The PDK used here is ASAP7 with modified .lib files: the timing, capacitance and power values were changed, while the .lef, .gds and wire RC files are unchanged. All results below are for the modified .lib, and differ from what the original PDK gives.

[src/rtl/data_stack_pkg.sv]
// Shared definitions for the data stack: opcode encoding and default sizing.
package data_stack_pkg;

  localparam int DEF_WORD_LEN    = 8;
  localparam int DEF_STACK_DEPTH = 8;

  typedef enum logic [2:0] {
    OP_NOP   = 3'd0,
    OP_PUSH  = 3'd1,
    OP_POP   = 3'd2,
    OP_DUP   = 3'd3,
    OP_SWAP  = 3'd4,
    OP_DROP2 = 3'd5,
    OP_CLR   = 3'd6,
    OP_RSVD  = 3'd7
  } op_e;

endpackage

[src/rtl/data_stack_regfile.sv]
// Stack storage: one write port, two combinational read ports. No reset on contents.
module stack_regfile
  import data_stack_pkg::*;
#(
  parameter int WORD_LEN    = DEF_WORD_LEN,
  parameter int STACK_DEPTH = DEF_STACK_DEPTH
) (
  input  logic                           clk,
  input  logic                           we,
  input  logic [$clog2(STACK_DEPTH)-1:0] waddr,
  input  logic [WORD_LEN-1:0]            wdata,
  input  logic [$clog2(STACK_DEPTH)-1:0] raddr1,
  input  logic [$clog2(STACK_DEPTH)-1:0] raddr2,
  output logic [WORD_LEN-1:0]            rdata1,
  output logic [WORD_LEN-1:0]            rdata2
);

  logic [STACK_DEPTH-1:0][WORD_LEN-1:0] mem;

  // single write port
  always_ff @(posedge clk) begin
    if (we) mem[waddr] <= wdata;
  end

  assign rdata1 = mem[raddr1];
  assign rdata2 = mem[raddr2];

endmodule

[src/rtl/data_stack.sv]
// Single-cycle data stack. The top two entries live in the tos/nos registers;
// the array holds everything below them, so ptr advances only when nos spills.
// Optional macro DATA_STACK_GUARD_EN: violating ops change nothing but err.
// Without it, PUSH/DUP on full overwrite the oldest entry (pointer wraps);
// every other violating op also leaves the stack untouched and sets err.
module data_stack
  import data_stack_pkg::*;
#(
  parameter int WORD_LEN    = DEF_WORD_LEN,
  parameter int STACK_DEPTH = DEF_STACK_DEPTH
) (
  input  logic                         clk,
  input  logic                         rstn,
  input  logic                         op_valid,
  input  logic [2:0]                   op,
  input  logic [WORD_LEN-1:0]          din,
  output logic [WORD_LEN-1:0]          tos,
  output logic [WORD_LEN-1:0]          nos,
  output logic [$clog2(STACK_DEPTH):0] count,
  output logic                         empty,
  output logic                         full,
  output logic                         err
);

  localparam int PW = $clog2(STACK_DEPTH);
  localparam int CW = PW + 1;
  localparam logic [CW-1:0] DEPTH_C = CW'(STACK_DEPTH);

  op_e              opc;
  logic [PW-1:0]    ptr, ptr_nxt, ra1, ra2;
  logic [CW-1:0]    cnt_nxt;
  logic [WORD_LEN-1:0] tos_nxt, nos_nxt, rd1, rd2;
  logic             err_nxt, we, viol, apply;
  logic             has1, has2, has3, has4, is_full, is_push;

  assign opc     = op_valid ? op_e'(op) : OP_NOP;
  assign has1    = (32'(count) >= 32'd1);
  assign has2    = (32'(count) >= 32'd2);
  assign has3    = (32'(count) >= 32'd3);
  assign has4    = (32'(count) >= 32'd4);
  assign is_full = (count == DEPTH_C);
  assign is_push = (opc == OP_PUSH) || (opc == OP_DUP);
  assign ra1     = ptr - PW'(1);
  assign ra2     = ptr - PW'(2);

  // precondition check
  always_comb begin
    viol = 1'b0;
    case (opc)
      OP_PUSH:           viol = is_full;
      OP_DUP:            viol = is_full || !has1;
      OP_POP:            viol = !has1;
      OP_SWAP, OP_DROP2: viol = !has2;
      default:           viol = 1'b0;
    endcase
  end

`ifdef DATA_STACK_GUARD_EN
  assign apply = !viol;
`else
  assign apply = !viol || (is_push && is_full);
`endif

  stack_regfile #(.WORD_LEN(WORD_LEN), .STACK_DEPTH(STACK_DEPTH)) u_rf (
    .clk    (clk),
    .we     (we),
    .waddr  (ptr),
    .wdata  (nos),
    .raddr1 (ra1),
    .raddr2 (ra2),
    .rdata1 (rd1),
    .rdata2 (rd2)
  );

  // next-state for pointer, count, top registers and error flag
  always_comb begin
    ptr_nxt = ptr;
    cnt_nxt = count;
    tos_nxt = tos;
    nos_nxt = nos;
    we      = 1'b0;
    err_nxt = err | viol;
    if (opc == OP_CLR) begin
      ptr_nxt = '0;
      cnt_nxt = '0;
      tos_nxt = '0;
      nos_nxt = '0;
      err_nxt = 1'b0;
    end else if (apply) begin
      case (opc)
        OP_PUSH, OP_DUP: begin
          tos_nxt = (opc == OP_PUSH) ? din : tos;
          nos_nxt = tos;
          // old nos spills into the array only if it was a real entry
          if (has2) begin
            we      = 1'b1;
            ptr_nxt = ptr + PW'(1);
          end
          if (!is_full) cnt_nxt = count + CW'(1);
        end
        OP_POP: begin
          tos_nxt = nos;
          nos_nxt = has3 ? rd1 : '0;
          if (has3) ptr_nxt = ptr - PW'(1);
          cnt_nxt = count - CW'(1);
        end
        OP_SWAP: begin
          tos_nxt = nos;
          nos_nxt = tos;
        end
        OP_DROP2: begin
          tos_nxt = has3 ? rd1 : '0;
          nos_nxt = has4 ? rd2 : '0;
          if (has4)      ptr_nxt = ptr - PW'(2);
          else if (has3) ptr_nxt = ptr - PW'(1);
          cnt_nxt = count - CW'(2);
        end
        default: ;
      endcase
    end
  end

  // state registers
  always_ff @(posedge clk or negedge rstn) begin
    if (!rstn) begin
      ptr   <= '0;
      count <= '0;
      tos   <= '0;
      nos   <= '0;
      err   <= 1'b0;
    end else begin
      ptr   <= ptr_nxt;
      count <= cnt_nxt;
      tos   <= tos_nxt;
      nos   <= nos_nxt;
      err   <= err_nxt;
    end
  end

  assign empty = (count == '0);
  assign full  = is_full;

endmodule

[config.mk]
export PLATFORM = asap7
export DESIGN_NAME = data_stack
export DESIGN_NICKNAME = d
export VERILOG_FILES = /design/src/rtl/data_stack_pkg.sv /design/src/rtl/data_stack_regfile.sv /design/src/rtl/data_stack.sv
export SDC_FILE = /design/constraint.sdc
export NUM_CORES = 1
export LEC_CHECK = 0
export BC_NLDM_LIB_FILES = /design/modified/asap7sc7p5t_AO_RVT_FF_nldm_211120.lib /design/modified/asap7sc7p5t_INVBUF_RVT_FF_nldm_220122.lib /design/modified/asap7sc7p5t_OA_RVT_FF_nldm_211120.lib /design/modified/asap7sc7p5t_SIMPLE_RVT_FF_nldm_211120.lib /design/modified/asap7sc7p5t_SEQ_RVT_FF_nldm_220123.lib
export BUFFER_PORTS_ARGS = -buffer_cell BUFx2_ASAP7_75t_R
export CAP_MARGIN = 5
export CORE_MARGIN = 1.2
export CORE_UTILIZATION = 35
export CORNER = BC
export DETAILED_ROUTE_END_ITERATION = 7
export PLACE_DENSITY = 0.65
export SLEW_MARGIN = 15
export SYNTH_ARGS = -nofsm -noshare
export SYNTH_HDL_FRONTEND = slang
export SYNTH_SLANG_ARGS = --single-unit
[constraint.sdc]
# times in ps, capacitances in fF
create_clock -name clk -period 310 [get_ports clk]
set_clock_uncertainty 20 [all_clocks]
set_input_delay 46.5 -clock clk [delete_from_list [all_inputs] [get_ports clk]]
set_output_delay 46.5 -clock clk [all_outputs]
set_load 1 [all_outputs]
[asap7_excerpts/config.mk]
# From asap7/config.mk (excerpt)
# The design's config.mk overrides what is set with ?=.
export DONT_USE_CELLS          = *x1p*_ASAP7* *xp*_ASAP7*
export DONT_USE_CELLS          += SDF* ICG*
export IO_PLACER_H             ?= M4
export IO_PLACER_V             ?= M5
export PLACE_DENSITY ?= 0.60
export MIN_ROUTING_LAYER       ?= M2
export MIN_CLK_ROUTING_LAYER   ?= M4
export MAX_ROUTING_LAYER       ?= M7
[asap7_excerpts/tech.lef]
# From asap7/lef/asap7_tech_1x_201209.lef (excerpt)
LAYER M1
  TYPE ROUTING ;
  DIRECTION VERTICAL ;
  PITCH 0.036 ;
  WIDTH 0.018 ;
END M1
LAYER M2
  TYPE ROUTING ;
  DIRECTION HORIZONTAL ;
  WIDTH 0.018 ;
  PITCH 0.045 0.036 ;
END M2
LAYER M3
  TYPE ROUTING ;
  DIRECTION VERTICAL ;
  PITCH 0.036 ;
  WIDTH 0.018 ;
END M3
LAYER M4
  TYPE ROUTING ;
  DIRECTION HORIZONTAL ;
  PITCH 0.048 ;
  WIDTH 0.024 ;
END M4
LAYER M5
  TYPE ROUTING ;
  DIRECTION VERTICAL ;
  PITCH 0.048 ;
  WIDTH 0.024 ;
END M5
LAYER M6
  TYPE ROUTING ;
  DIRECTION HORIZONTAL ;
  PITCH 0.064 ;
  WIDTH 0.032 ;
END M6
LAYER M7
  TYPE ROUTING ;
  DIRECTION VERTICAL ;
  PITCH 0.064 ;
  WIDTH 0.032 ;
  TYPE ROUTING ;
  DIRECTION VERTICAL ;
END M7
# From asap7/lef/asap7sc7p5t_28_R_1x_220121a.lef (excerpt)
SITE asap7sc7p5t
  CLASS CORE ;
  SIZE 0.054 BY 0.270 ;
END asap7sc7p5t
[asap7_excerpts/setRC.tcl]
# From asap7/setRC.tcl (excerpt)
# kohm/um and fF/um, for estimates until the routed wires are extracted.
set_layer_rc -layer M2 -resistance 4.62311E-02 -capacitance 1.84542E-01
set_layer_rc -layer M3 -resistance 3.63251E-02 -capacitance 1.53955E-01
set_layer_rc -layer M4 -resistance 2.03083E-02 -capacitance 1.89434E-01
set_layer_rc -layer M5 -resistance 1.93005E-02 -capacitance 1.71593E-01
set_layer_rc -layer M6 -resistance 1.18619E-02 -capacitance 1.76146E-01
set_layer_rc -layer M7 -resistance 1.25311E-02 -capacitance 1.47030E-01
set_wire_rc -signal -resistance 3.23151E-02 -capacitance 1.73323E-01
set_wire_rc -clock -resistance 5.13971E-02 -capacitance 1.44549E-01
[asap7_excerpts/modified/cells.lib]
/* modified .lib (not the original values) */
/* An excerpt, not the whole library; the values are the modified ones that the flow read. Cells:
   for some kinds of gate, the type with the most total area after synthesis of the first run. It
   also covers part of the worst setup path after synthesis of the first run. Delay tables are given
   for some arcs of that path, cut to the rows and columns near its slews and loads. Where several
   tables fit an arc's edges, the slowest sets its delay; tables that set no delay on this path are
   left out. Further tables are examples, with their first few index points only. Units and nominal
   conditions, the same in each file, are given once. Everything else is left out. */
/* /design/modified/asap7sc7p5t_AO_RVT_FF_nldm_211120.lib (modified) */
library (asap7sc7p5t_AO_RVT_FF_nldm_211120) {
  delay_model : table_lookup;
  capacitive_load_unit (1,ff);
  leakage_power_unit : "1pW";
  time_unit : "1ps";
  voltage_unit : "1V";
  nom_voltage : 0.77;
  lu_table_template (delay_template_7x7_x1) {
    variable_1 : input_net_transition;
    variable_2 : total_output_net_capacitance;
  }
  cell (AO21x1_ASAP7_75t_R) {
    area : 0.08748;
    leakage_power () {
      value : 143.526;
    }
    pin (Y) {
      direction : output;
      function : "(A1 * A2) + (B)";
      timing () {
        related_pin : "A1";
        timing_sense : positive_unate;
        timing_type : combinational;
        cell_rise (delay_template_7x7_x1) {
          index_1 ("5, 10, 20");
          index_2 ("0.72, 1.44");
          values ( \
            "16.1202, 19.094", \
            "17.268, 20.2467", \
            "19.1684, 22.2016" \
          );
        }
      }
    }
    pin (A1) {
      direction : input;
      capacitance : 0.558007;
      rise_capacitance : 0.558007;
      fall_capacitance : 0.550437;
    }
    pin (A2) {
      direction : input;
      capacitance : 0.570756;
      rise_capacitance : 0.570756;
      fall_capacitance : 0.570601;
    }
    pin (B) {
      direction : input;
      capacitance : 0.571017;
      rise_capacitance : 0.564136;
      fall_capacitance : 0.571017;
    }
  }
}
/* /design/modified/asap7sc7p5t_INVBUF_RVT_FF_nldm_220122.lib (modified) */
library (asap7sc7p5t_INVBUF_RVT_FF_nldm_211120) {
  lu_table_template (delay_template_7x7_x1) {
    variable_1 : input_net_transition;
    variable_2 : total_output_net_capacitance;
  }
  cell (BUFx2_ASAP7_75t_R) {
    area : 0.0729;
    leakage_power () {
      value : 96.5462;
    }
    pin (Y) {
      direction : output;
      function : "A";
    }
    pin (A) {
      direction : input;
      capacitance : 0.507797;
      rise_capacitance : 0.507797;
      fall_capacitance : 0.507501;
    }
  }
  cell (BUFx3_ASAP7_75t_R) {
    area : 0.08748;
    pin (Y) {
      direction : output;
      function : "A";
      timing () {
        related_pin : "A";
        timing_sense : positive_unate;
        timing_type : combinational;
        cell_fall (delay_template_7x7_x1) {
          index_1 ("5, 10, 20, 40");
          index_2 ("2.88, 5.76, 11.52");
          values ( \
            "19.3, 23.1029, 29.8197", \
            "21.5611, 25.3546, 32.074", \
            "25.8738, 29.6744, 36.4118", \
            "32.4709, 36.44, 43.31" \
          );
        }
      }
    }
    pin (A) {
      direction : input;
      capacitance : 0.610291;
      rise_capacitance : 0.610162;
      fall_capacitance : 0.610291;
    }
  }
  cell (INVx1_ASAP7_75t_R) {
    area : 0.04374;
    leakage_power () {
      value : 27.7238;
    }
    pin (Y) {
      direction : output;
      function : "!A";
      timing () {
        related_pin : "A";
        timing_sense : negative_unate;
        timing_type : combinational;
        cell_rise (delay_template_7x7_x1) {
          index_1 ("5, 10");
          index_2 ("0.72, 1.44");
          values ( \
            "7.61913, 10.5162", \
            "9.78734, 12.9832" \
          );
        }
      }
    }
    pin (A) {
      direction : input;
      capacitance : 0.55381;
      rise_capacitance : 0.553779;
      fall_capacitance : 0.55381;
    }
  }
}
/* /design/modified/asap7sc7p5t_OA_RVT_FF_nldm_211120.lib (modified) */
library (asap7sc7p5t_OA_RVT_FF_nldm_211120) {
  lu_table_template (delay_template_7x7_x1) {
    variable_1 : input_net_transition;
    variable_2 : total_output_net_capacitance;
  }
  power_lut_template (power_template_7x7_x1) {
    variable_1 : input_transition_time;
    variable_2 : total_output_net_capacitance;
  }
  cell (OA21x2_ASAP7_75t_R) {
    area : 0.10206;
    leakage_power () {
      value : 172.854;
    }
    pin (Y) {
      direction : output;
      function : "(A1 * B) + (A2 * B)";
      timing () {
        related_pin : "B";
        timing_sense : positive_unate;
        timing_type : combinational;
        when : "(A1 * !A2)";
        cell_rise (delay_template_7x7_x1) {
          index_1 ("10, 20");
          index_2 ("1.44, 2.88");
          values ( \
            "16.4532, 18.9005", \
            "18.1743, 20.6182" \
          );
        }
      }
      internal_power () {
        related_pin : "B";
        when : "(!A1 * A2)";
        rise_power (power_template_7x7_x1) {
          index_1 ("5, 10");
          index_2 ("1.44, 2.88");
          values ( \
            "0.234366, 0.245212", \
            "0.227998, 0.238124" \
          );
        }
      }
    }
    pin (A1) {
      direction : input;
      capacitance : 0.593623;
      rise_capacitance : 0.585715;
      fall_capacitance : 0.593623;
    }
    pin (A2) {
      direction : input;
      capacitance : 0.62255;
      rise_capacitance : 0.62255;
      fall_capacitance : 0.622484;
    }
    pin (B) {
      direction : input;
      capacitance : 0.610868;
      rise_capacitance : 0.610868;
      fall_capacitance : 0.604082;
    }
  }
}
/* /design/modified/asap7sc7p5t_SIMPLE_RVT_FF_nldm_211120.lib (modified) */
library (asap7sc7p5t_SIMPLE_RVT_FF_nldm_250407) {
  lu_table_template (delay_template_7x7) {
    variable_1 : input_net_transition;
    variable_2 : total_output_net_capacitance;
  }
  power_lut_template (power_template_7x7) {
    variable_1 : input_transition_time;
    variable_2 : total_output_net_capacitance;
  }
  cell (AND2x2_ASAP7_75t_R) {
    area : 0.08748;
    cell_leakage_power : 86.82;
    leakage_power () {
      value : 86.82;
    }
    pin (Y) {
      direction : output;
      function : "(A * B)";
    }
    pin (A) {
      direction : input;
      capacitance : 0.520285;
      rise_capacitance : 0.520285;
      fall_capacitance : 0.509897;
    }
    pin (B) {
      direction : input;
      capacitance : 0.53085;
      rise_capacitance : 0.530048;
      fall_capacitance : 0.53085;
    }
  }
  cell (AND3x2_ASAP7_75t_R) {
    area : 0.10206;
    pin (Y) {
      direction : output;
      function : "(A * B * C)";
      timing () {
        related_pin : "B";
        timing_sense : positive_unate;
        timing_type : combinational;
        cell_fall (delay_template_7x7) {
          index_1 ("10, 20");
          index_2 ("2.88, 5.76");
          values ( \
            "24.3843, 29.886", \
            "29.0169, 34.5425" \
          );
        }
      }
    }
    pin (A) {
      direction : input;
      capacitance : 0.601796;
      rise_capacitance : 0.601004;
      fall_capacitance : 0.601796;
    }
    pin (B) {
      direction : input;
      capacitance : 0.563348;
      rise_capacitance : 0.563348;
      fall_capacitance : 0.553242;
    }
    pin (C) {
      direction : input;
      capacitance : 0.593877;
      rise_capacitance : 0.593877;
      fall_capacitance : 0.582982;
    }
  }
  cell (NAND2x1_ASAP7_75t_R) {
    area : 0.08748;
    cell_leakage_power : 113.916;
    leakage_power () {
      value : 113.916;
    }
    pin (Y) {
      direction : output;
      function : "(!A) + (!B)";
      timing () {
        related_pin : "B";
        timing_sense : negative_unate;
        timing_type : combinational;
        cell_rise (delay_template_7x7) {
          index_1 ("10, 20, 40");
          index_2 ("0.72, 1.44, 2.88");
          values ( \
            "7.33564, 9.32141, 13.0568", \
            "9.44343, 12.0696, 16.2289", \
            "12.5299, 15.9706, 21.431" \
          );
        }
      }
      internal_power () {
        related_pin : "B";
        rise_power (power_template_7x7) {
          index_1 ("5, 10");
          index_2 ("0.72, 1.44, 2.88");
          values ( \
            "0.492085, 0.538008, 0.580026", \
            "0.44881, 0.488653, 0.534996" \
          );
        }
      }
    }
    pin (A) {
      direction : input;
      capacitance : 0.863184;
      rise_capacitance : 0.863184;
      fall_capacitance : 0.836248;
    }
    pin (B) {
      direction : input;
      capacitance : 0.86444;
      rise_capacitance : 0.863152;
      fall_capacitance : 0.86444;
    }
  }
  cell (NOR2x1_ASAP7_75t_R) {
    area : 0.08748;
    cell_leakage_power : 65.5982;
    leakage_power () {
      value : 65.5982;
    }
    pin (Y) {
      direction : output;
      function : "(!A * !B)";
      timing () {
        related_pin : "A";
        timing_sense : negative_unate;
        timing_type : combinational;
        cell_rise (delay_template_7x7) {
          index_1 ("5, 10, 20");
          index_2 ("0.72, 1.44");
          values ( \
            "6.31528, 8.07355", \
            "7.44964, 9.26403", \
            "8.91106, 11.0743" \
          );
        }
      }
    }
    pin (A) {
      direction : input;
      capacitance : 0.936918;
      rise_capacitance : 0.905365;
      fall_capacitance : 0.936918;
    }
    pin (B) {
      direction : input;
      capacitance : 0.949603;
      rise_capacitance : 0.949603;
      fall_capacitance : 0.947918;
    }
  }
  cell (OR2x2_ASAP7_75t_R) {
    area : 0.08748;
    pin (Y) {
      direction : output;
      function : "(A) + (B)";
      timing () {
        related_pin : "B";
        timing_sense : positive_unate;
        timing_type : combinational;
        cell_fall (delay_template_7x7) {
          index_1 ("5, 10, 20");
          index_2 ("1.44, 2.88, 5.76");
          values ( \
            "19.47, 22.4068, 27.3289", \
            "21.2588, 24.2008, 29.1203", \
            "24.8939, 27.8194, 32.7502" \
          );
        }
      }
    }
    pin (A) {
      direction : input;
      capacitance : 0.488001;
      rise_capacitance : 0.477284;
      fall_capacitance : 0.488001;
    }
    pin (B) {
      direction : input;
      capacitance : 0.486236;
      rise_capacitance : 0.486236;
      fall_capacitance : 0.48575;
    }
  }
  cell (OR3x1_ASAP7_75t_R) {
    area : 0.08748;
    cell_leakage_power : 104.114;
    leakage_power () {
      value : 104.114;
    }
    pin (Y) {
      direction : output;
      function : "(A) + (B) + (C)";
    }
    pin (A) {
      direction : input;
      capacitance : 0.555641;
      rise_capacitance : 0.555641;
      fall_capacitance : 0.554597;
    }
    pin (B) {
      direction : input;
      capacitance : 0.521209;
      rise_capacitance : 0.511241;
      fall_capacitance : 0.521209;
    }
    pin (C) {
      direction : input;
      capacitance : 0.549328;
      rise_capacitance : 0.538189;
      fall_capacitance : 0.549328;
    }
  }
  cell (TIEHIx1_ASAP7_75t_R) {
    area : 0.04374;
    cell_leakage_power : 0.959979;
    leakage_power () {
      value : 0.959979;
    }
    pin (H) {
      direction : output;
      function : "1";
    }
  }
  cell (XNOR2x1_ASAP7_75t_R) {
    area : 0.17496;
    cell_leakage_power : 131.245;
    leakage_power () {
      value : 131.245;
    }
    pin (Y) {
      direction : output;
      function : "(A * B) + (!A * !B)";
      timing () {
        related_pin : "A";
        timing_sense : non_unate;
        timing_type : combinational;
        cell_rise (delay_template_7x7) {
          index_1 ("5, 10");
          index_2 ("0.72, 1.44");
          values ( \
            "11.1201, 14.0914", \
            "13.4723, 16.3877" \
          );
        }
      }
    }
    pin (A) {
      direction : input;
      capacitance : 1.54672;
      rise_capacitance : 1.50565;
      fall_capacitance : 1.54672;
    }
    pin (B) {
      direction : input;
      capacitance : 1.5633;
      rise_capacitance : 1.55015;
      fall_capacitance : 1.5633;
    }
  }
}
/* /design/modified/asap7sc7p5t_SEQ_RVT_FF_nldm_220123.lib (modified) */
library (asap7sc7p5t_SEQ_RVT_FF_nldm_220123) {
  lu_table_template (delay_template_7x7) {
    variable_1 : input_net_transition;
    variable_2 : total_output_net_capacitance;
  }
  power_lut_template (passive_power_template_7x1) {
    variable_1 : input_transition_time;
  }
  cell (DFFASRHQNx1_ASAP7_75t_R) {
    area : 0.37908;
    pin (QN) {
      direction : output;
      function : "IQN";
      timing () {
        related_pin : "CLK";
        timing_sense : non_unate;
        timing_type : rising_edge;
        cell_fall (delay_template_7x7) {
          index_1 ("5, 10");
          index_2 ("0.72, 1.44, 2.88");
          values ( \
            "60.262, 66.7272, 77.1484", \
            "62.7901, 69.2635, 79.6859" \
          );
        }
      }
    }
    pin (CLK) {
      direction : input;
      capacitance : 0.422648;
      rise_capacitance : 0.422648;
      fall_capacitance : 0.422485;
    }
    pin (D) {
      direction : input;
      capacitance : 0.52368;
      rise_capacitance : 0.52368;
      fall_capacitance : 0.521229;
    }
    pin (RESETN) {
      direction : input;
      capacitance : 0.674444;
      rise_capacitance : 0.674444;
      fall_capacitance : 0.672255;
    }
    pin (SETN) {
      direction : input;
      capacitance : 0.978146;
      rise_capacitance : 0.976172;
      fall_capacitance : 0.978146;
    }
    ff (IQN,IQNN) {
      clear : "!SETN";
      clocked_on : "CLK";
      next_state : "!D";
      preset : "!RESETN";
    }
  }
  cell (DFFHQNx1_ASAP7_75t_R) {
    area : 0.2916;
    leakage_power () {
      value : 126.586;
    }
    pin (QN) {
      direction : output;
      function : "IQN";
    }
    pin (CLK) {
      direction : input;
      capacitance : 0.438488;
      rise_capacitance : 0.434657;
      fall_capacitance : 0.438488;
      internal_power () {
        when : "(!D * !QN)";
        fall_power (passive_power_template_7x1) {
          index_1 ("5, 10");
          values ( \
            "0.781034, 0.774729" \
          );
        }
      }
    }
    pin (D) {
      direction : input;
      capacitance : 0.521934;
      rise_capacitance : 0.521934;
      fall_capacitance : 0.520175;
    }
    ff (IQN,IQNN) {
      clocked_on : "CLK";
      next_state : "!D";
    }
  }
}
Results with the modified .lib:
Use of the excerpt's cells after synthesis of the first run
{ "synth_cell_usage": {"columns": ["cell", "count", "area_um2"], "rows": [
  ["DFFHQNx1", 64, 18.662],
  ["DFFASRHQNx1", 24, 9.098],
  ["OA21x2", 84, 8.573],
  ["NAND2x1", 86, 7.523],
  ["AO21x1", 55, 4.811],
  ["AND2x2", 31, 2.712],
  ["INVx1", 59, 2.581],
  ["OR3x1", 27, 2.362],
  ["BUFx2", 26, 1.895],
  ["OR2x2", 18, 1.575],
  ["NOR2x1", 13, 1.137],
  ["BUFx3", 10, 0.875],
  ["XNOR2x1", 2, 0.350],
  ["AND3x2", 1, 0.102],
  ["TIEHIx1", 1, 0.044],
  ["types not in the excerpt (25)", 163, 20.222],
  ["total", 664, 82.523]
]} }

Cell delays on the worst setup path before layout of the first run
OpenSTA, ideal clock, no wires.
{ "synth_path_start": {"path_kind": "register -> register", "launch_clk_at_ps": 0.0} }
{ "synth_arcs": {"columns": ["cell", "pins", "edges", "input_slew_ps", "output_load_fF", "cell_delay_ps", "out_arrival_ps"], "rows": [
  ["DFFASRHQNx1", "CLK->QN", "rise->fall", 0.0, 0.61, 56.8, 56.8],
  ["BUFx3", "A->Y", "fall->fall", 22.5, 5.53, 30.2, 87.0],
  ["AND3x2", "B->Y", "fall->fall", 17.9, 4.15, 30.5, 117.4],
  ["OR3x1", "B->Y", "fall->fall", 20.8, 0.61, 26.7, 144.1],
  ["BUFx3", "A->Y", "fall->fall", 10.4, 4.71, 24.1, 168.2],
  ["OR2x2", "B->Y", "fall->fall", 15.6, 0.61, 21.6, 189.8],
  ["BUFx3", "A->Y", "fall->fall", 7.3, 6.15, 24.6, 214.4],
  ["BUFx4f", "A->Y", "fall->fall", 18.7, 6.71, 27.9, 242.3],
  ["NAND2x1", "B->Y", "fall->rise", 16.7, 0.61, 8.4, 250.7],
  ["OA21x2", "B->Y", "rise->rise", 14.1, 0.52, 15.6, 266.3]
]} }
{ "synth_path_end": {"arrival_time_ps": 266.3, "required_time_ps": 265.1, "setup_slack_ps": -1.3} }

Results with the modified .lib:
==> impl_results.md, run 1 <==
* R2R depth at 8
* Reg2Reg Setup Slack at -7 ps
* DIE AREA at between 300 and 400 um^2
* Setup CP Type: register to primary output
* Final ANT Viol Nets at 0
* Post-Route Setup TNS at -50.84 ps
* Max incr delay on CP at roughly 86 ps
* Compound-Gate Fraction of Synth Area at between 30 and 40%
* Ranking of synthesized cells by area: DFFHQNx1, DFFASRHQNx1, OA21x2
* Total congestion overflow at 0
* Final wirelength at ~1.9 mm
* Clk Latency, worst-skew pair at 70 ps
* Total CTS buffers at 9
* Crit path launch: count[3]
* Slew at the pin with the worst max-slew slack at around 100 ps
* Largest net degree at the start of global routing at 26
* GRT Total Usage at roughly 7.0%
* Core Util, Final at between 40% and 50%
* Power Total at about 3.5 mW
* Ant. Diodes at 0
* Root Driver: BUFx4
* Largest buffer count on any clock path at 2
* Post-route clock period utilization at 104.6%
* Port Buffer Count at 36
* Largest area contributor in the netlist: DFFHQNx1
* Adder-Cell Fraction of Synth Area at 0%
* Seq/Total Area, Yosys at 33.64%
* Core Footprint at between 200 and 250 um^2
* Power per cell area at about 37,000 mW/mm^2
* Cell area after synthesis at roughly 83 um^2
* Number of synthesized register bits at 88
* Largest fanout on the critical path at 3
* Syn_area_per_cell at ~0.12 um^2
* Largest family of logic cells by synthesized area: compound AO/OA/AOI/OAI gates
* Cells after synthesis at approximately 660
* Fmax achieved at 3.082 GHz
* Max_cap viols at 0
* Pleak at approximately 74 nW
* Nets at 774
* Minimum clock period at 324.4 ps
* Final setup fails at 10
* Drt pass-1 iters at 4
* Initial Util at 35.71%
* Drt wl/cell at roughly 2.1 um
* Crit-path leading delay family: flip-flops
* CTS tree: built
* CP Capture Point: full
* Async S/R FF share, synth at 27.27%
* Die Ht at about 18 um
* I/O pins at 37
* Most used cell along the critical path: BUFx3
* Post-DP HPWL at 1.365 mm
* Hold Violations, Final at 0
* Synth unique cells at 40
* Worst path cell trace: BUFx3 > INVx3 > AND4x1 > BUFx3
* H-tree level count at 3
* Max-slew violations at 0
* Area post-placement at a little under 90 um^2
* R2R Path End: nos[5]
* Stages on the worst setup path at 4
* Outcome: complete, but fails checks
* Vias at around 6,400
* Synth warn at 1
* Final instance area at ~96 um^2
* Area delta synth->final at 16.17%
* Synth Flop Type: DFFHQNx1
* Routed vias/inst at about 7.3
* Sink Count at 88
* WP data required at around 240 ps
* Die width at about 18 um
* Failing checks: setup timing
* Slowest cell on crit path: DFFASRHQNx1
* RSZ-0062 raised after global routing: yes
* Final GP Congestion at 0.5651
* CTS clock-pin slew for the worst setup and hold paths at roughly 28 ps
* Vias in the first global route at ~5,300
* Row cnt at 56
* Residual DRC count at 0
* Maximum vdd drop at about 9700 uV
* Xor-xnor portion of the synthesized cell area at 0.8127%
* Yosys top cell area share at approximately 23%
* RR Startpoint: ptr[1]
* Global-route wire length before repair at approximately 2.9 mm
* Crit path launch type: register
* Slew headroom at between 60% and 70%
* Hold crit path type: primary input to register
* Crit end category: primary output
* WP buf/inv at 3
* Drt initial violations at between 100 and 150
* Data arrival, critical path at 258 ps
* Final WS setup at -14.41 ps
* Fraction of layout cells with a size suffix above 1 at around 44%
* Simple-gate share of the synthesized area at about 22%
==> power by group <==
part / total (mW) / internal, mW / switching [mW]
logic: 2.21 / 1.39 / 0.824
registers: 0.983 / 0.820 / 0.163
clock network: 0.312 / 0.167 / 0.145
==> Yosys cell counts (13+ instances only) <==
cell and instances:
AND2x2 31, AO21x1 55, BUFx2 26, DFFASRHQNx1 24, DFFHQNx1 64, INVx1 59
NAND2x1 86, NOR2x1 13, OA211x2 41, OA21x2 84, OAI21x1 19, OAI22x1 16
OR2x2 18, OR3x1 27
==> routing by layer <==
metal / track usage, % / wire, um / vias to the layer above
M1: - / - / 2471
M2: 18.84 / 841 / 3495
M3: 12.31 / 827 / 361
M4: 1.418 / 154 / 35
M5: 1.949 / 40 / 0
M6: 0 / 0 / 0
M7: 0 / 0 / -
==> flip-flops by register name (all words and copies together), names as in the netlist <==
signal,count
count,4
ptr,3
err,1
tos,8
nos,8
u_rf.mem,64
==> worst register-to-register path: cells and delay by family (launching register included) <==
family / cells / stage delay, ps
flip-flops: 1 / 88
AO/OA/AOI/OAI: 5 / 122
buffers and inverters: 3 / 86
==> kinds of logic after synthesis <==
logic type,Yosys count
AOI/OAI and AO/OA,257
and+or+nand+nor,201
DFF,88
xor gates and xnor gates,4
other,1
buffers and inverters,113
==> layout by cell type, fill, tap and decap left out, drive strengths merged, types with 10 or more instances in the layout <==
| cell | count |
|---|---|
| AND2 | 33 |
| AND3 | 10 |
| AO21 | 55 |
| BUF | 123 |
| DFFASRHQN | 24 |
| DFFHQN | 64 |
| INV | 68 |
| NAND2 | 86 |
| NOR2 | 13 |
| OA21 | 84 |
| OA211 | 41 |
| OAI21 | 19 |
| OAI22 | 16 |
| OR2 | 18 |
| OR3 | 28 |
| TIEHI | 24 |
==> worst min path at each step <==
stage             start       end  slack [ps]  cells after the start
6_report         din[7]    tos[7]           6                      6
5_1_grt          din[7]    tos[7]           2                      6
4_1_cts        op_valid    ptr[2]           4                      4
3_5_place_dp       rstn  count[0]          32                      1
3_3_place_gp       rstn  count[0]          32                      1
2_1_floorplan      rstn  count[0]          -1                      0
==> final cells by class <==
| type | instances | area, um^2 |
|---|---|---|
| clock buffers | 12 | 1.648 |
| clock inverters | 4 | 0.3791 |
| fillers | 1126 | 135.2 |
| inverters | 64 | 3.018 |
| multi-input cells | 462 | 48.00 |
| flip-flops and latches | 88 | 27.76 |
| well taps | 112 | 3.266 |
| tie cells | 24 | 1.050 |
| repair buffers | 111 | 10.75 |
==> per-stage QoR <==
step / setup slack [ps] / std cells / hold slack (ps)
after CTS: -17.03 / 866 / 3.748
after floorplan: -0.1645 / 687 / -1.391
after global placement: -25.31 / 830 / 31.95
after detailed placement: -28.53 / 830 / 31.72
after global routing: -25.04 / 877 / 1.630
final: -14.41 / 877 / 5.809
==> repair_timing <==
action	in CTS	in global routing
endpoints found under the hold margin	32	0
setup buffers	7	10
setup endpoints to repair	22	23
hold buffers	12	0
gates resized for setup	20	20
gates cloned	1	1
pin swaps	6	13
Power figures use the tool's default switching activity.
==> run 2, diff against run 1 <==
CTS_CLUSTER_SIZE = 24   (was not set)
MAX_ROUTING_LAYER = M5   (was not set)
Results with the modified .lib:
==> impl_results.md, run 2 (synthesis gave the netlist of run 1 again) <==
* Failing checks: hold timing, setup timing
* I/O pins at 37 (unchanged)
* Maximum vdd drop at 7919 uV (-18%)
* Port Buffer Count at 36 (unchanged)
* WP data required at 358 ps (+114 ps)
* Hold_ws at -1.257 ps (-7.065 ps)
* RR Startpoint: ptr[0]
* Ant. Diodes at 0 (unchanged)
* Slew headroom at 69.30% (+0.54 points)
* Total congestion overflow at 0 (unchanged)
* Int Pwr at 2.328 mW (-2.1%)
* Sequential Area at 27.76 um^2 (unchanged)
* Power Total at 3.458 mW (-1.4%)
* Crit path launch type: register
* Crit end category: register
* Die width at 17.76 um (unchanged)
* Fraction of layout cells with a size suffix above 1 at 44.37% (+0.058 points)
* Net Sw Power at 1.130 mW (-0.15%)
* Area delta synth->final at 16.17% (unchanged)
* Final wirelength at 1.887 mm (+1.3%)
* Slew at the pin with the worst max-slew slack at 98.24 ps (-1.739 ps)
* Most frequent cells in the layout: NAND2x1, OA21x2, DFFHQNx1
* Drt wl/cell at 2.154 um (+1.4%)
* Sw Share at 32.66% (+0.42 points)
* Root Driver: BUFx4
* Global-route wire length before repair at 2.892 mm (unchanged)
* Clock network power share at 7.8% (-1.1 points)
* Sink Count at 88 (unchanged)
* Fmax achieved at 3.093 GHz (+0.34%)
* RSZ-0062 raised after global routing: yes
* Drt initial violations at 129 (-12%)
* Largest net degree at the start of global routing at 25 (-3.8%)
* Setup CP Type: register to register
* Pleak at 74.41 nW (+0.95%)
* Sequential power share at 28.4% (+0.4 points)
* Max_cap viols at 0 (unchanged)
* Data arrival, critical path at 371 ps (+113 ps)
* Largest regs: u_rf.mem: 64 flops, nos: 8 flops, tos: 8 flops
* Minimum clock period at 323.3 ps (-1.107 ps)
* Layout fillers at 1,120 (-0.53%)
* Crit path launch: ptr[0]
* DIE AREA at 315.2 um^2 (unchanged)
* Final setup fails at 10 (unchanged)
* Vias at 6,307 (-0.86%)
* Outcome: complete, but fails checks
* Comb pwr share at 63.8% (+0.7 points)
* Largest fanout on the critical path at 6 (+3)
* Reg2Reg Setup Slack at -13 ps (-7 ps)
* Post-route clock period utilization at 104.3% (-0.36 points)
* Clk Latency, worst-skew pair at 70 ps (about the same)
* Largest buffer count on any clock path at 2 (unchanged)
* Area of the multi-input gates at 48.32 um^2 (+0.67%)
* Residual DRC count at 0 (unchanged)
* Post-Route Setup TNS at -53.31 ps (-2.473 ps)
* Vias in the first global route at 5,347 (+0.83%)
* GRT Total Usage at 9.178% (+2.1 points)
* Hold crit path type: primary input to asynchronous set/reset pin
* Most common cell after layout, fill and taps aside: NAND2x1
* H-tree level count at 3 (unchanged)
* Area post-placement at 89.24 um^2 (-0.16%)
* Nets at 773 (-0.13%)
* Initial Util at 35.71% (unchanged)
* Core Util, Final at 41.49% (unchanged)
* Post-DP HPWL at 1.359 mm (-0.42%)
* Final instance area at 95.86 um^2 (unchanged)
* Max-slew violations at 0 (unchanged)
* Routed vias/inst at 7.200 (-0.75%)
* CTS clock-pin slew for the worst setup and hold paths at 28 ps (about the same)
* Final GP Congestion at 0.6046 (+7.0%)
* Drt pass-1 iters at 4 (unchanged)
* Final WS setup at -13.31 ps (+1.107 ps)
* Core Footprint at 231.1 um^2 (unchanged)
* Max reg flops at 64 (unchanged)
* Total CTS buffers at 9 (unchanged)
* Die Ht at 17.76 um (unchanged)
* Row cnt at 56 (unchanged)
* Most flop-heavy register: u_rf.mem
* R2R Path End: nos[5]
* CTS tree: built
* Hold Violations, Final at 2 (+2)
* Power per cell area at 36,070 mW/mm^2 (-1.4%)
* Final ANT Viol Nets at 0 (unchanged)
* R2R depth at 7 (-1)
==> run 2: worst max-delay path: stages, from the launching register on <==
cell and delay (ps):
DFFASRHQNx1 91, BUFx3 29, AND2x4 24, XNOR2x2 48, OA211x2 30, AO21x1 24, AO221x1 29, AO22x2 25
==> run 2: worst max-delay path by stage <==
stage	to	slack [ps]	cells after the start
floorplan	u_rf.mem[54]	-0.2	9
global placement	nos[5]	-23	6
detailed placement	nos[5]	-29	6
CTS	full	-16	4
global route	full	-25	4
finish	nos[5]	-13	7
==> run 2: power by group through the flow <==
stage | Sequential, mW | Combinational (mW) | Clock (mW)
after floorplan | 0.975 | 1.71 | 0
after global placement | 0.999 | 2.02 | 0
after detailed placement | 0.999 | 2.02 | 0
after CTS | 0.980 | 2.12 | 0.272
after global routing | 0.998 | 2.29 | 0.284
final | 0.984 | 2.20 | 0.270
==> run 2: cell type report <==
type / instances / share of cell area [%]
multi-input cells: 462 / 50.40
flip-flops and latches: 88 / 28.96
repair buffers: 110 / 11.18
well taps: 112 / 3.407
inverters: 64 / 3.194
clock buffers: 11 / 1.247
tie cells: 24 / 1.095
clock inverters: 5 / 0.5171
==> run 2: layer usage <==
metal	routed length (um)	global-route usage (%)	share of wire, %
M2	824	18.49	44
M3	860	12.87	46
M4	162	1.369	8.6
M5	39	1.734	2.1
M6	0	-	0
M7	0	-	0
==> run 2: what timing repair did <==
action                     CTS  global route
gates cloned                 3             4
pin swaps                    7            24
resized for setup           19            26
setup buffers                8             8
setup endpoints to repair   20            42
hold buffers                11             0
hold endpoints to repair    32             0
==> run 2: per-stage QoR <==
| stage | instances | worst slack [ps] |
|---|---|---|
| final | 876 | -13.31 |
| after global routing | 876 | -24.98 |
| after CTS | 865 | -16.28 |
| after detailed placement | 827 | -28.71 |
| after global placement | 827 | -23.14 |
| after floorplan | 687 | -0.1645 |
==> run 3, diff against run 2 <==
CORE_UTILIZATION = 40   (was 35)
PLACE_DENSITY = 0.71   (was 0.65)
Results with the modified .lib:
==> impl_results.md, run 3 (synthesis gave the netlist of run 1 again) <==
* Outcome: complete, but fails checks
* Failing checks: setup timing
* Root Driver: BUFx4
* Total CTS buffers at 9 (unchanged)
* Crit end category: register
* Hold crit path type: primary input to register
* Hold Violations, Final at 0 (-2)
* Max reg flops at 64 (unchanged)
* Worst path cell trace: BUFx3 > AND2x4 > AO21x1 > OAI22x1 > AND3x1 > AO22x1 > AO21x1
* M2 Wirelength at 808 um (-1.9%)
* Power Total at 3.492 mW (+0.98%)
* Residual DRC count at 0 (unchanged)
* Max_cap viols at 0 (unchanged)
* Max-slew violations at 0 (unchanged)
* Final ANT Viol Nets at 0 (unchanged)
* Slowest cell on crit path: DFFASRHQNx1
* Hold_ws at 6.168 ps (+7.425 ps)
* Largest fanout on the critical path at 8 (+2)
* Pleak at 75.33 nW (+1.2%)
* I/O pins at 37 (unchanged)
* Ant. Diodes at 0 (unchanged)
* Global-route wire length before repair at 2.974 mm (+2.8%)
* RSZ-0062 raised after global routing: yes
* Total congestion overflow at 0 (unchanged)
* Minimum clock period at 316.0 ps (-7.339 ps)
* Power per cell area at 36,380 mW/mm^2 (+0.84%)
* Vias in the first global route at 5,564 (+4.1%)
* Final setup fails at 6 (-4)
* Maximum vdd drop at 8288 uV (+4.7%)
* Setup CP Type: register to register
* Max incr delay on CP at 102 ps (+11 ps)
* Data arrival, critical path at 346 ps (-25 ps)
* Port Buffer Count at 36 (unchanged)
* Initial Util at 41.07% (+5.4 points)
* Die Ht at 16.76 um (-5.6%)
* DIE AREA at 281.0 um^2 (-11%)
* Most used cell along the critical path: AO21x1
* Most frequent cells in the layout: NAND2x1, OA21x2, DFFHQNx1
* Drt pass-1 iters at 4 (unchanged)
* Vias at 6,448 (+2.2%)
* CTS tree: built
* Core Footprint at 200.9 um^2 (-13%)
* Largest regs: u_rf.mem: 64 flops, nos: 8 flops, tos: 8 flops
* GRT Total Usage at 10.71% (+1.5 points)
* Clk Latency, worst-skew pair at 70 ps (about the same)
* Drt initial violations at 139 (+7.8%)
* WL M3 at 899 um (+4.5%)
* WP data required at 340 ps (-17 ps)
* Routed vias/inst at 7.411 (+2.9%)
* Largest net degree at the start of global routing at 36 (+44%)
* Drt wl/cell at 2.228 um (+3.4%)
* Final Instance Count excl. Fillers at 870 (-0.68%)
* Nets at 775 (+0.26%)
* Crit path launch type: register
* Post-DP HPWL at 1.429 mm (+5.1%)
* Largest buffer count on any clock path at 2 (unchanged)
* Reg2Reg Setup Slack at -6 ps (+7 ps)
* Final instance area at 95.99 um^2 (+0.14%)
* Die width at 16.76 um (-5.6%)
* Most flop-heavy register: u_rf.mem
* M4 wire length at 203 um (+25%)
* Row cnt at 52 (-7.1%)
* Sink Count at 88 (unchanged)
* Final WS setup at -5.968 ps (+7.339 ps)
* Post-route clock period utilization at 101.9% (-2.4 points)
* H-tree level count at 3 (unchanged)
* Final wirelength at 1.938 mm (+2.7%)
* CTS clock-pin slew for the worst setup and hold paths at 29 ps (about the same)
* Fraction of layout cells with a size suffix above 1 at 44.39% (about the same)
* Area post-placement at 89.30 um^2 (about the same)
* Cells after DPL at 823 (-0.48%)
* Area delta synth->final at 16.32%
* Fmax achieved at 3.165 GHz (+2.3%)
* Most common cell after layout, fill and taps aside: NAND2x1
* Slew at the pin with the worst max-slew slack at 101.3 ps (+3.054 ps)
* Final GP Congestion at 0.6381 (+5.5%)
* Slew headroom at 68.35% (-0.95 points)
## run 3: worst paths after layout
path / end / startpoint / cells after the start
hold reg to reg: u_rf.mem[53] / u_rf.mem[53] / 2
min in group asynchronous: count[0] / rstn / 5
setup / recovery: nos[3] / ptr[1] / 7
setup reg to reg: nos[3] / ptr[1] / 7
hold / removal: tos[3] / din[3] / 6
max in group asynchronous: nos[3] / rstn / 5
## run 3: metrics by stage
stage | utilization, % | setup TNS (ps) | worst slack, ps
after global routing | 47.78 | -139.8 | -13.85
final | 47.78 | -20.97 | -5.968
after detailed placement | 44.45 | -5.093 | -1.739
after global placement | 44.45 | -0.1421 | -0.1421
after CTS | 46.87 | -15.21 | -5.902
after floorplan | - | -0.1645 | -0.1645
## run 3: final cells by class
cell class,count,area [um^2]
well taps,104,3.033
multi-input cells,462,48.49
tie cells,24,1.050
inverters,64,3.033
flip-flops and latches,88,27.76
clock inverters,5,0.7727
repair buffers,112,10.47
clock buffers,11,1.385
fillers,1017,104.9
## run 3: what timing repair did
| item | 4_1_cts | 5_1_grt |
|---|---|---|
| hold buffers | 11 | 1 |
| endpoints found under the setup margin | 18 | 87 |
| hold endpoints to repair | 32 | 2 |
| setup buffers | 12 | 3 |
| pin swaps | 3 | 5 |
| resized for setup | 17 | 33 |
| cloned | 1 | 3 |
## run 3: report_power, final
group / internal (mW) / total [mW] / switching (mW)
sequential: 0.820 / 0.986 / 0.166
combinational: 1.37 / 2.20 / 0.833
clock: 0.153 / 0.305 / 0.152
total: 2.34 / 3.49 / 1.15
## run 3: routing by layer
| metal | vias up | part of all wire [%] | GRT usage, % |
|---|---|---|---|
| M1 | 2474 | - | - |
| M2 | 3584 | 42 | 21.42 |
| M3 | 361 | 46 | 15.40 |
| M4 | 29 | 10 | 1.733 |
| M5 | 0 | 1.3 | 1.567 |
| M6 | 0 | 0 | - |
| M7 | - | 0 | - |
## run 3: worst max-delay path, delay by kind of cell (launching register included)
| kind | cells | cell delay [ps] |
|---|---|---|
| compound gates | 4 | 73 |
| simple gates | 2 | 57 |
| buf+inv | 1 | 43 |
| flops | 1 | 102 |
